## config.mk

```make
export PLATFORM = asap7
export DESIGN_NAME = bus_arbiter
export DESIGN_NICKNAME = d
export VERILOG_FILES = /design/src/rtl/bus_arbiter.sv
export SDC_FILE = /design/constraint.sdc
export NUM_CORES = 1
export LEC_CHECK = 0
export BUFFER_PORTS_ARGS = -buffer_cell BUFx4_ASAP7_75t_R
export CORE_ASPECT_RATIO = 1.75
export CORE_MARGIN = 0.75
export CORE_UTILIZATION = 36
export CORNER = WC
export DETAILED_ROUTE_END_ITERATION = 12
export REMOVE_ABC_BUFFERS = 1
export SYNTH_ARGS = -nofsm -noshare
export SYNTH_HDL_FRONTEND = slang
export SYNTH_SLANG_ARGS = --single-unit
```

## constraint.sdc

```tcl
# times in ps, capacitances in fF
create_clock -name clock -period 750 [get_ports clock]
set_clock_uncertainty 10 [all_clocks]
set_input_delay 75 -clock clock [delete_from_list [all_inputs] [get_ports clock]]
set_output_delay 75 -clock clock [all_outputs]
set_load 3 [all_outputs]
```

## src/rtl/bus_arbiter.sv

```systemverilog
// Round-robin arbiter sharing the datapath bus among four requesters, with lockable ownership and a registered bus-mux select.
// Define BUS_ARB_TIMEOUT_EN to force release of a locked owner after MAX_HOLD consecutive owned cycles.
module bus_arbiter #(
    parameter logic [4:0] PARK_SEL = 5'd20,
    parameter int         MAX_HOLD = 8
) (
    input  logic        clock,
    input  logic        clear,
    input  logic [3:0]  req,
    input  logic [3:0]  lock,
    input  logic [19:0] sel_in,
    output logic [3:0]  gnt,
    output logic [4:0]  bus_sel,
    output logic        busy,
    output logic        timeout
);

    typedef enum logic {
        IDLE = 1'b0,
        OWN  = 1'b1
    } state_t;

    state_t     r_state;
    logic [1:0] r_last;
    logic [7:0] r_hcnt;
    logic [3:0] r_gnt;
    logic [4:0] r_bus_sel;
    logic       r_busy;
    logic       r_timeout;

    logic [4:0] w_sel      [4];
    logic [1:0] w_order    [4];
    logic [3:0] w_cand;
    logic [3:0] w_cand_rot;
    logic [3:0] w_excl;
    logic       w_found;
    logic [1:0] w_win;
    logic [3:0] w_win_onehot;
    logic       w_hold;
    logic       w_tmo;

    // w_order[k] is the requester visited k-th in the search starting at last+1.
    genvar gi;
    generate
        for (gi = 0; gi < 4; gi++) begin : g_req
            assign w_sel[gi]      = sel_in[5*gi +: 5];
            assign w_order[gi]    = r_last + 2'(gi + 1);
            assign w_cand_rot[gi] = w_cand[w_order[gi]];
        end
    endgenerate

    // In OWN, r_last is the current owner, so its lock is the only one honoured.
    assign w_hold = (r_state == OWN) && req[r_last] && lock[r_last];

`ifdef BUS_ARB_TIMEOUT_EN
    localparam logic [7:0] HOLD_LIMIT = 8'(MAX_HOLD);

    assign w_tmo  = w_hold && (r_hcnt == HOLD_LIMIT);
    assign w_excl = w_tmo ? (4'b0001 << r_last) : 4'b0000;
`else
    localparam int MAX_HOLD_UNUSED = MAX_HOLD;

    assign w_tmo  = 1'b0;
    assign w_excl = 4'b0000;
`endif

    assign w_cand = req & ~w_excl;

    always_comb begin
        w_found = |w_cand_rot;
        w_win   = w_order[3];
        if (w_cand_rot[0]) begin
            w_win = w_order[0];
        end else if (w_cand_rot[1]) begin
            w_win = w_order[1];
        end else if (w_cand_rot[2]) begin
            w_win = w_order[2];
        end
    end

    assign w_win_onehot = 4'b0001 << w_win;

    always_ff @(posedge clock or posedge clear) begin
        if (clear) begin
            r_state   <= IDLE;
            r_last    <= 2'd3;
            r_hcnt    <= 8'd0;
            r_gnt     <= 4'b0000;
            r_bus_sel <= PARK_SEL;
            r_busy    <= 1'b0;
            r_timeout <= 1'b0;
        end else begin
            r_timeout <= w_tmo;
            case (r_state)
                IDLE: begin
                    if (w_found) begin
                        r_state   <= OWN;
                        r_gnt     <= w_win_onehot;
                        r_bus_sel <= w_sel[w_win];
                        r_last    <= w_win;
                        r_hcnt    <= 8'd1;
                        r_busy    <= 1'b1;
                    end else begin
                        r_gnt     <= 4'b0000;
                        r_bus_sel <= PARK_SEL;
                        r_hcnt    <= 8'd0;
                        r_busy    <= 1'b0;
                    end
                end
                OWN: begin
                    if (w_hold && !w_tmo) begin
                        // Reload every cycle so a changing source code reaches the mux one cycle later.
                        r_bus_sel <= w_sel[r_last];
                        r_hcnt    <= (r_hcnt == 8'hFF) ? r_hcnt : r_hcnt + 8'd1;
                    end else if (w_found) begin
                        r_gnt     <= w_win_onehot;
                        r_bus_sel <= w_sel[w_win];
                        r_last    <= w_win;
                        r_hcnt    <= 8'd1;
                        r_busy    <= 1'b1;
                    end else begin
                        r_state   <= IDLE;
                        r_gnt     <= 4'b0000;
                        r_bus_sel <= PARK_SEL;
                        r_hcnt    <= 8'd0;
                        r_busy    <= 1'b0;
                    end
                end
            endcase
        end
    end

    assign gnt     = r_gnt;
    assign bus_sel = r_bus_sel;
    assign busy    = r_busy;
    assign timeout = r_timeout;

endmodule
```

### Word-level counts from Yosys, hierarchy flattened

Cells that the tools add are included.

| word-level totals | value |
|---|---|
| bits in registers | 13 |
| input port bits | 30 |
| output and inout bits | 11 |
| logic and storage cells | 55 |

| cells by class | value |
|---|---|
| add/subtract/negate cells | 3 |
| magnitude comparators | 6 |
| eq/ne operators | 1 |
| shift-type cells | 1 |
| multiplexer cells | 33 |
| bitwise operators | 3 |
| reductions and logical operators | 3 |

Operators with widths:

| kind | count |
|---|---|
| 5-bit 2-to-1 mux | 6 |
| 5-bit binary-select mux with 2-bit select | 2 |
| 2-bit by 3-bit less-than comparator with 1-bit output, second input constant | 4 |
| 1-bit binary-select mux with 2-bit select | 5 |
| 2-bit 2-to-1 mux | 5 |
| 5-bit case mux with 2 select lines | 1 |
| 1-bit 2-to-1 mux | 8 |
| 4-bit 2-to-1 mux | 2 |
| 4-bit case mux with 2 select lines | 1 |
| 3-bit >= comparator, second input constant | 2 |
| 2-bit NOT with 3-bit output | 2 |
| 2-bit adder, second input constant | 2 |
| 1-bit case mux with 2 select lines | 2 |
| 2-bit case mux with 2 select lines | 1 |
| 4-bit OR reduction | 1 |
| 1-bit by 2-bit << shifter with 4-bit output, first input constant | 1 |
| 2-bit by 1-bit adder with 2-bit output, second input constant | 1 |
| 1-bit logical AND | 2 |
| 2-bit inequality test, second input constant | 1 |
| 1-bit NOT | 1 |

### Depth between registers and ports, before layout

Gate-level depths: netlist (run 1).

| depth | value |
|---|---|
| depth after elaboration | 13 |
| mapped depth | 8 |
| depth with buffers taken out | 6 |

### Least setup slack after synthesis (run 1)

No wires, ideal clock.

| timing | value |
|---|---|
| kind | reg-to-reg |
| from | register r_last[1] |
| to | register r_bus_sel[2] (netlist: bus_sel[2]) |
| setup time | 11.1 ps |
| arrival | 419.0 ps |
| required time | 728.9 ps |
| slack | 309.9 ps |
| cell stages (with the launch flop) | 9 |
| path buffers | 2 |
| period minus slack after synthesis | 440.1 ps |
| path through | DFFASRHQNx1 > INVx2 > BUFx3 > AO22x1 > AOI221x1 > BUFx3 > AND2x2 > OR4x1 > AO31x2 |

| between the ends | value |
|---|---|
| cells in the longest elaborated chain, start to end | 13 |
| elaborated cells on any way between the ends | 30 |
| those cells by class | add/sub: 3; mux: 22; bitwise: 2; reduce/logical: 3 |

RTL lines:

| what | RTL line | RTL |
|---|---|---|
| from (decl) | 24 | `logic [1:0] r_last;` |
| from (signal assigned) | 100 | `r_last <= w_win;` |
| from (signal assigned) | 118 | `r_last <= w_win;` |
| 2-bit adder | 47 | `assign w_order[gi] = r_last + 2'(gi + 1);` |
| 1-bit binary-select mux with 2-bit select | 48 | `assign w_cand_rot[gi] = w_cand[w_order[gi]];` |
| 1-bit 2-to-1 mux (not written as such) | 48 |  |
| 2-bit 2-to-1 mux | 76 | `end else if (w_cand_rot[2]) begin` |
| 2-bit 2-to-1 mux | 74 | `end else if (w_cand_rot[1]) begin` |
| 2-bit 2-to-1 mux | 72 | `if (w_cand_rot[0]) begin` |
| 2-bit NOT with 3-bit output (not written as such) | 99, 117 |  |
| 5-bit binary-select mux with 2-bit select | 99, 117 |  |
| 5-bit 2-to-1 mux (not written as such) (2 in a row) | 99, 117 |  |
| 5-bit 2-to-1 mux | 96, 115 |  |
| 5-bit 2-to-1 mux | 111 | `if (w_hold && !w_tmo) begin` |
| 5-bit case mux with 2 select lines (*) | 94 | `case (r_state)` |
| to (signal assigned) | 99 | `r_bus_sel <= w_sel[w_win];` |
| to (signal assigned) | 113 | `r_bus_sel <= w_sel[r_last];` |
| to (signal assigned) | 117 | `r_bus_sel <= w_sel[w_win];` |
| to (decl) | 27 | `logic [4:0] r_bus_sel;` |

Mark *: on every way between the ends. The rest lies on a longest branch, timed or not. The select of a mux whose other input is x is not followed.
A chain may end at the register's enable or synchronous reset.

### Worst setup path after layout (run 1)

Same ends and word-level chain as after synthesis.

==> results of run 1 <==
-- synthesized netlist by cell type --
library cell,count
TIEHIx1,1
AND2x2,17
BUFx6f,2
OA21x2,4
OR2x2,6
AND3x1,4
AO31x2,1
AO21x1,18
INVx2,1
INVx1,21
OAI21x1,2
TIELOx1,1
NAND2x1,8
AO32x1,1
DFFASRHQNx1,13
AO22x1,5
AOI221x1,3
OA211x2,6
AND2x4,1
AND4x2,1
AO221x1,4
AOI21x1,4
OR4x1,2
OR3x1,1
BUFx2,5
BUFx3,2
-- final cells by class --
type	instances	area, um^2	area share
clock buffers	4	0.292	0.0133
inverters	22	0.977	0.0444
multi-input cells	88	9.20	0.418
flip-flops and latches	13	4.93	0.224
well taps	64	1.87	0.0848
tie cells	14	0.612	0.0278
repair buffers	41	4.13	0.188
-- path summary, 6_finish.rpt --
| path | slack (ps) | startpoint | end | depth (start not counted) |
|---|---|---|---|---|
| min reg2reg | 92 | gnt[0]$_DFFE_PP0P_ | gnt[0]$_DFFE_PP0P_ | 2 |
| min in group asynchronous | 55 | clear | r_state$_DFF_PP0_ | 2 |
| max in group asynchronous | 585 | clear | bus_sel[4]$_DFF_PP1_ | 2 |
| max | 207 | r_last[1]$_DFFE_PP1P_ | bus_sel[2]$_DFF_PP1_ | 6 |
| min | 53 | sel_in[9] | bus_sel[4]$_DFF_PP1_ | 3 |
| max reg2reg | 207 | r_last[1]$_DFFE_PP1P_ | bus_sel[2]$_DFF_PP1_ | 6 |
-- per-layer routing --
layer  vias to the layer above  global-route usage
M1                         537                   -
M2                         691               0.129
M3                          69               0.136
M4                          22              0.0128
M5                           0              0.0308
M6                           0                   0
M7                           -                   0
-- cell usage in the layout, fill, tap and decap left out, types with 2 or more instances in the layout --
cell type	count
OA21x2	4
AO22x1	5
INVx1	21
AND2x2	17
AO221x1	4
NAND2x1	8
AOI221x1	3
BUFx2	6
BUFx4	39
OR4x1	2
AOI21x1	4
AO21x1	18
DFFASRHQNx1	13
AND3x1	4
TIEHIx1	13
OR2x2	6
OA211x2	6
OAI21x1	2
-- power by group through the flow --
| stage | clock, mW | sequential (mW) | combinational (mW) |
|---|---|---|---|
| floorplan | 0 | 0.0322 | 0.0659 |
| global placement | 0 | 0.0293 | 0.0897 |
| detailed placement | 0 | 0.0295 | 0.0902 |
| CTS | 0.00928 | 0.0290 | 0.0903 |
| global route | 0.00995 | 0.0293 | 0.0951 |
| finish | 0.00904 | 0.0289 | 0.0896 |
-- through the flow --
step	setup slack (ps)	power (mW)	std cells	hold WS (ps)
2_1_floorplan	200	0.0982	137	80.3
4_1_cts	206	0.129	246	52.0
3_3_place_gp	219	0.119	242	93.5
6_report	207	0.128	246	52.6
5_1_grt	187	0.134	246	52.9
3_5_place_dp	211	0.120	242	94.7
-- flip-flops by register name, indices dropped and copies added, names as in the netlist --
register,count
r_last,2
gnt,4
r_state,1
busy,1
bus_sel,5
-- kinds of logic after synthesis --
family | Yosys count
buffers and inverters | 31
AOI/OAI and AO/OA | 48
other | 2
and+or+nand+nor | 40
DFF | 13
-- critical path, delay by kind of cell (launching register included) --
family	cells	cell delay, ps
buffers and inverters	1	79
flip-flops	1	135
AND/OR/NAND/NOR	3	189
AO/OA/AOI/OAI	2	123
==> summary.txt, run 1 <==
Outcome
  – Status: completed

Drt
  – Drt drc: 0
  – Detail Route M3 WL: 173 um
  – M4 Routed Length: 17 um
  – DR top layer: M5
  – Routed length per instance: 1.32 um
  – TritonRoute pass-1 iters: 2
  – Vias per inst: 5.36
  – ANT nets after route: 0
  – Iter 0 DRT Violations: 22
  – WL final: 325 um
  – DR vias: 1319
  – WL M2: 118 um

Placement
  – I/O Buffers: 39
  – Dpl cell area: 21.7 um^2
  – Post-DP HPWL: 277 um
  – Routability cong.: 0.495

STA
  – # setup viols final: 0
  – Pins over their slew limit: 0
  – Measured slew at the worst slew-check pin: 224 ps
  – Final period utilization: 0.724
  – Rel. slew slack: 0.299
  – RSZ-0062 raised after global routing: false
  – Setup TNS Final: 0 ps
  – Final period demand of the worst path: 543 ps
  – Max Fclk: 1.84 GHz
  – Final hold violation count: 0

Critical path
  – Cell Chain, Critical Path: BUFx2 > AND3x1 > AOI221x1 > AND2x2 > OR4x1 > AO31x2
  – Peak per-stage delay on the critical path: 135 ps
  – Critical path class: flip-flop to flip-flop
  – Worst EP required: 795 ps
  – CP Max Fanout: 14
  – Crit end category: flip-flop
  – Slowest CP cell: DFFASRHQNx1
  – CP arrival: 588 ps
  – Startpoint Class: flip-flop

Clocking
  – Setup bufs post-CTS: 0
  – Reg clk slew, reported paths: 35 ps
  – Insertion delay to the later sink of the worst-skew pair: 60 ps
  – CTS HTree Levels: 1
  – CTS max path bufs: 2
  – Num CTS Buffers: 3
  – CTS resizes: 0
  – Cts hold-fix bufs: 0
  – CTS Sinks: 13
  – Root buffer cell: BUFx2
  – CTS tree: built

Power
  – Pwr dens: 5800 nW/um^2
  – Sw Pwr: 0.0517 mW
  – Max VDD drop: 0.00174 V
  – Reg power frac: 0.226
  – Leak: 217 nW
  – Net Sw Frac: 0.405
  – Clock share of power: 0.071
  – Logic pwr share: 0.703
  – P_int: 0.0756 mW

Yosys
  – Ys Warns: 1
  – Proportion of synthesized chip area in sequential cells: 0.308
  – Fraction of the mapped netlist area in compound gates: 0.348
  – Area contributors post-synth: DFFASRHQNx1 31%, AO21x1 9.8%, AND2x2 9.3%, INVx1 5.7%, NAND2x1 4.4%
  – Gate Count Post-Synth: 134
  – Syn Std Cell Area: 16.0 um^2
  – Cell taking the most area after synthesis: DFFASRHQNx1
  – Largest family of logic cells by synthesized area: compound AO/OA/AOI/OAI gates
  – Syn avg cell area: 0.120 um^2
  – Adder-Cell Fraction of Synth Area: 0
  – Area share of and/or/nand/nor cells after synthesis: 0.226
  – FF+latch count, synth: 13
  – XOR/XNOR Fraction of Synth Area: 0
  – Top-area cell type share of the netlist area: 0.308
  – Synth cell types: 26

Job
  – Maxcap violations: 0

Die
  – Die Height: 10.3 um
  – IO Pins: 41
  – Starting density of the core: 0.369
  – Die ar.: 67.6 um^2
  – Placeable Area: 43.4 um^2
  – Cell Rows: 32
  – Die width: 6.54 um

Cells and area
  – Post-layout util: 0.507
  – Fin area: 22.0 um^2
  – Antenna cells: 0
  – Synthesis-to-layout area growth: 37.3%
  – Final #Nets: 213
  – Layout cell share with drive strength beyond 1: 0.451
  – # fillers: 277

GRT
  – First-pass GRT wire length: 566 um
  – Largest net degree at the start of global routing: 15
  – GRT overflow: 0
  – GRT Total Usage: 0.0643
  – Vias in the first global route: 1337

Worst hold path
  – Hold Crit Class: primary input to flip-flop
No activity file was read; power rests on OpenSTA's default activity.
==> inputs of run 2 (changes only) <==
==> constraint.sdc (replaced) <==
# times in ps, capacitances in fF
create_clock -name clock -period 480 [get_ports clock]
set_clock_uncertainty 10 [all_clocks]
set_input_delay 48 -clock clock [delete_from_list [all_inputs] [get_ports clock]]
set_output_delay 48 -clock clock [all_outputs]
set_load 3 [all_outputs]
==> summary.txt, run 2 (same netlist as run 1, synthesis figures left out) <==
Drt
  – Vias per inst: 5.42
  – Drt drc: 0
  – DR vias: 1371
  – WL final: 342 um
  – TritonRoute pass-1 iters: 3
  – Routed length per instance: 1.35 um
  – ANT nets after route: 0
  – Iter 0 DRT Violations: 15

Die
  – Cell Rows: 32
  – Die ar.: 67.6 um^2
  – Die width: 6.54 um
  – IO Pins: 41
  – Die Height: 10.3 um
  – Placeable Area: 43.4 um^2
  – Starting density of the core: 0.369

STA
  – Worst setup margin: 19.8 ps
  – Pins over their slew limit: 0
  – Measured slew at the worst slew-check pin: 180 ps
  – Rel. slew slack: 0.437
  – RSZ-0062 raised after global routing: false
  – # setup viols final: 0
  – Final period utilization: 0.959
  – Final hold violation count: 0
  – Max Fclk: 2.17 GHz
  – Final period demand of the worst path: 460 ps
  – Min Hold Slack: 25.5 ps

Cells and area
  – Register Area: 4.93 um^2
  – Commonest non-fill, non-tap cells in the layout: 39 x BUFx4, 21 x INVx1, 17 x AND2x2, 17 x AO21x1
  – Layout cell share with drive strength beyond 1: 0.481
  – Antenna cells: 0
  – Post-layout util: 0.520
  – # fillers: 290
  – Most common cell after layout, fill and taps aside: BUFx4
  – Multi-input logic area: 9.23 um^2
  – Final #Nets: 220
  – Synthesis-to-layout area growth: 40.9%
  – Max FFs per register: 5

Critical path
  – CP Max Fanout: 13
  – R2R setup slack: 20 ps
  – Crit end category: flip-flop
  – Critical path class: flip-flop to flip-flop
  – Startpoint Class: flip-flop
  – Path depth of the worst reg2reg path: 7
  – Worst EP required: 524 ps
  – CP arrival: 504 ps

GRT
  – Largest net degree at the start of global routing: 14
  – GRT Total Usage: 0.0653
  – GRT overflow: 0
  – First-pass GRT wire length: 579 um
  – Vias in the first global route: 1437

Worst hold path
  – Hold depth: 3
  – Hold Crit Class: primary input to flip-flop

Outcome
  – Status: completed

Clocking
  – CTS Sinks: 13
  – CTS max path bufs: 2
  – CTS HTree Levels: 1
  – Insertion delay to the later sink of the worst-skew pair: 60 ps
  – Root buffer cell: BUFx2
  – Reg clk slew, reported paths: 35 ps
  – CTS tree: built
  – Num CTS Buffers: 3
  – Cts hold-fix bufs: 0

Power
  – Pwr dens: 9230 nW/um^2
  – Net Sw Frac: 0.402
  – Max VDD drop: 0.00288 V
  – Logic pwr share: 0.717
  – Clock share of power: 0.068
  – Leak: 226 nW
  – Reg power frac: 0.214
  – Sw Pwr: 0.0837 mW
  – P_int: 0.124 mW

Job
  – Maxcap violations: 0

Placement
  – Routability cong.: 0.572
  – Post-DP HPWL: 295 um
  – Setup WS pre-CTS: 3.61 ps
  – I/O Buffers: 39
==> run 2: cell types whose count changed in the layout (fill, tap and decap cells not counted), sizes merged <==
| cell | previous run | this run |
|---|---|---|
| BUF | 45 | 52 |
==> run 2: path summary, 6_finish.rpt <==
| path | endpoint | start |
|---|---|---|
| max | bus_sel[0]$_DFF_PP0_ | r_last[1]$_DFFE_PP1P_ |
| min | bus_sel[4]$_DFF_PP1_ | sel_in[9] |
| max reg2reg | bus_sel[0]$_DFF_PP0_ | r_last[1]$_DFFE_PP1P_ |
| min reg2reg | gnt[0]$_DFFE_PP0P_ | gnt[0]$_DFFE_PP0P_ |
| max in group asynchronous | bus_sel[4]$_DFF_PP1_ | clear |
| min in group asynchronous | busy$_DFFE_PP0P_ | clear |
==> run 2: final cells by class <==
cell class,instances,area share
Multi-Input combinational cell,88,0.409
Sequential cell,13,0.218
Timing Repair Buffer,48,0.207
Tap cell,64,0.0827
Inverter,22,0.0433
Tie cell,14,0.0271
Clock buffer,4,0.0129
==> run 2: metrics by stage <==
stage / area (um^2) / cells / setup TNS, ps / power, mW
finish: 22.6 / 253 / 0 / 0.208
global placement: 22.1 / 248 / 0 / 0.192
floorplan: 15.7 / 137 / -452 / 0.153
global route: 22.6 / 253 / 0 / 0.219
CTS: 22.5 / 253 / 0 / 0.208
detailed placement: 22.1 / 248 / 0 / 0.193
==> run 2: metal layers <==
layer	up-vias	track usage	wire length, um
M1	551	-	-
M2	726	0.119	115
M3	70	0.147	186
M4	24	0.0108	20
M5	0	0.0352	19
M6	0	0	0
M7	-	0	0
==> run 2: repair_timing <==
| item | in CTS | in global routing |
|---|---|---|
| endpoints found under the setup margin | 3 | 5 |
| setup buffers | 1 | 0 |
| gates resized for setup | 0 | 4 |
==> run 2: power by group through the flow <==
stage          logic [mW]  clock network [mW]  registers (mW)
2_1_floorplan       0.103                   0          0.0504
3_3_place_gp        0.146                   0          0.0456
3_5_place_dp        0.148                   0          0.0456
4_1_cts             0.149              0.0144          0.0447
5_1_grt             0.158              0.0153          0.0453
6_report            0.149              0.0142          0.0446
==> run 2: critical path, stage by stage, from the launching register on <==
cell	delay, ps
DFFASRHQNx1	126
BUFx3	52
BUFx2	52
AND2x2	45
AO21x1	32
OR2x2	33
OA211x2	51
AO221x1	48
==> inputs of run 3 (changes only) <==
--- a/config.mk
+++ b/config.mk
@@ -8,9 +8,10 @@
 export BUFFER_PORTS_ARGS = -buffer_cell BUFx4_ASAP7_75t_R
 export CORE_ASPECT_RATIO = 1.75
 export CORE_MARGIN = 0.75
-export CORE_UTILIZATION = 36
+export CORE_UTILIZATION = 46
 export CORNER = WC
 export DETAILED_ROUTE_END_ITERATION = 12
+export PLACE_DENSITY = 0.77
 export REMOVE_ABC_BUFFERS = 1
 export SYNTH_ARGS = -nofsm -noshare
 export SYNTH_HDL_FRONTEND = slang
==> summary.txt, run 3 (same netlist as run 1, synthesis figures left out) <==
Outcome
  – Status: completed

Die
  – Die Height: 9.31 um
  – Starting density of the core: 0.479
  – Cell Rows: 28
  – IO Pins: 41
  – Die ar.: 55.5 um^2
  – Die width: 5.96 um
  – Placeable Area: 33.5 um^2

STA
  – Final period demand of the worst path: 458 ps
  – Pins over their slew limit: 0
  – Min Hold Slack: 25.5 ps
  – Setup TNS Final: 0 ps
  – Measured slew at the worst slew-check pin: 188 ps
  – Max Fclk: 2.18 GHz
  – # setup viols final: 0
  – Final hold violation count: 0
  – Final period utilization: 0.955
  – RSZ-0062 raised after global routing: false
  – Rel. slew slack: 0.413

Worst hold path
  – Hold Crit Class: primary input to flip-flop

Power
  – Leak: 226 nW
  – Pwr dens: 9380 nW/um^2
  – Max VDD drop: 0.00321 V

Clocking
  – Root buffer cell: BUFx2
  – CTS max path bufs: 2
  – CTS tree: built
  – CTS HTree Levels: 1
  – Reg clk slew, reported paths: 37 ps
  – Insertion delay to the later sink of the worst-skew pair: 61 ps
  – Cts hold-fix bufs: 0
  – Num CTS Buffers: 3
  – CTS Sinks: 13

GRT
  – Largest net degree at the start of global routing: 16
  – First-pass GRT wire length: 593 um
  – GRT Total Usage: 0.0822
  – Vias in the first global route: 1448
  – GRT overflow: 0

Critical path
  – Crit end category: flip-flop
  – CP arrival: 481 ps
  – CP Max Fanout: 7
  – Critical path class: flip-flop to flip-flop
  – Worst EP required: 502 ps
  – Startpoint Class: flip-flop

Drt
  – DR vias: 1387
  – Iter 0 DRT Violations: 26
  – TritonRoute pass-1 iters: 3
  – WL final: 349 um
  – Vias per inst: 5.66
  – Routed length per instance: 1.42 um
  – ANT nets after route: 0
  – Drt drc: 0

Placement
  – Routability cong.: 0.527
  – Placed cells: 240
  – I/O Buffers: 39
  – Post-DP HPWL: 299 um

Cells and area
  – Max FFs per register: 5
  – Antenna cells: 0
  – Most common cell after layout, fill and taps aside: BUFx4
  – Commonest non-fill, non-tap cells in the layout: 39 x BUFx4, 21 x INVx1, 17 x AND2x2, 17 x AO21x1
  – Synthesis-to-layout area growth: 39.5%
  – Layout cell share with drive strength beyond 1: 0.481
  – Filler-free cell count of the finished design: 245
  – Final #Nets: 220

Job
  – Maxcap violations: 0
-- run 3: cell count changes in the layout (fill, tap and decap cells not counted) --
cell / previous run / this run
BUFx2: 11 / 10
BUFx3: 2 / 3
-- run 3: cell type report --
class / count / area [um^2]
Clock buffer: 4 / 0.292
Fill cell: 204 / 11.1
Inverter: 22 / 0.977
Multi-Input combinational cell: 88 / 9.23
Sequential cell: 13 / 4.93
Tap cell: 56 / 1.63
Tie cell: 14 / 0.612
Timing Repair Buffer: 48 / 4.68
-- run 3: per-layer routing --
metal	GRT usage	share of wire	up-vias	routed length, um
M6	0	0	0	0
M1	-	-	551	-
M4	0.0149	0.069	18	24
M3	0.193	0.57	78	199
M7	0	0	-	0
M2	0.144	0.31	740	109
M5	0.0394	0.046	0	16
-- run 3: per-stage QoR --
stage | util | cell area, um^2 | setup slack, ps | power (mW)
after global routing | 0.668 | 22.4 | 11.2 | 0.219
after detailed placement | 0.655 | 21.9 | 3.92 | 0.194
after floorplan | - | 15.7 | -70.4 | 0.153
final | 0.668 | 22.4 | 21.6 | 0.210
after global placement | 0.655 | 21.9 | 15.5 | 0.190
after CTS | 0.666 | 22.3 | 3.20 | 0.209
-- run 3: power breakdown --
part           internal, mW  leakage, nW  switching, mW
combinational        0.0785          191         0.0726
clock               0.00657         3.77        0.00782
sequential           0.0397         31.7        0.00431
total                 0.125          226         0.0847
-- run 3: worst paths after layout --
path	from	end	slack [ps]	cells after the start
worst max-delay path	r_last[1]$_DFFE_PP1P_	bus_sel[1]$_DFF_PP0_	22	7
worst min-delay path	sel_in[9]	bus_sel[4]$_DFF_PP1_	26	3
worst max register to register	r_last[1]$_DFFE_PP1P_	bus_sel[1]$_DFF_PP0_	22	7
worst min register to register	gnt[2]$_DFFE_PP0P_	gnt[2]$_DFFE_PP0P_	93	2
max in group asynchronous	clear	bus_sel[4]$_DFF_PP1_	341	2
min in group asynchronous	clear	busy$_DFFE_PP0P_	28	2
-- run 3: repair_timing --
item	4_1_cts	5_1_grt
hold endpoints to repair	0	0
setup buffers	1	0
setup endpoints to repair	3	3
resized for setup	0	3
-- run 3: worst max-delay path, cell delays in order (launching register included) --
cell and delay (ps):
DFFASRHQNx1 121, BUFx3 44, AND2x4 28, AO21x1 32, AND4x2 31, AOI21x1 37
AND3x2 72, AO221x1 53
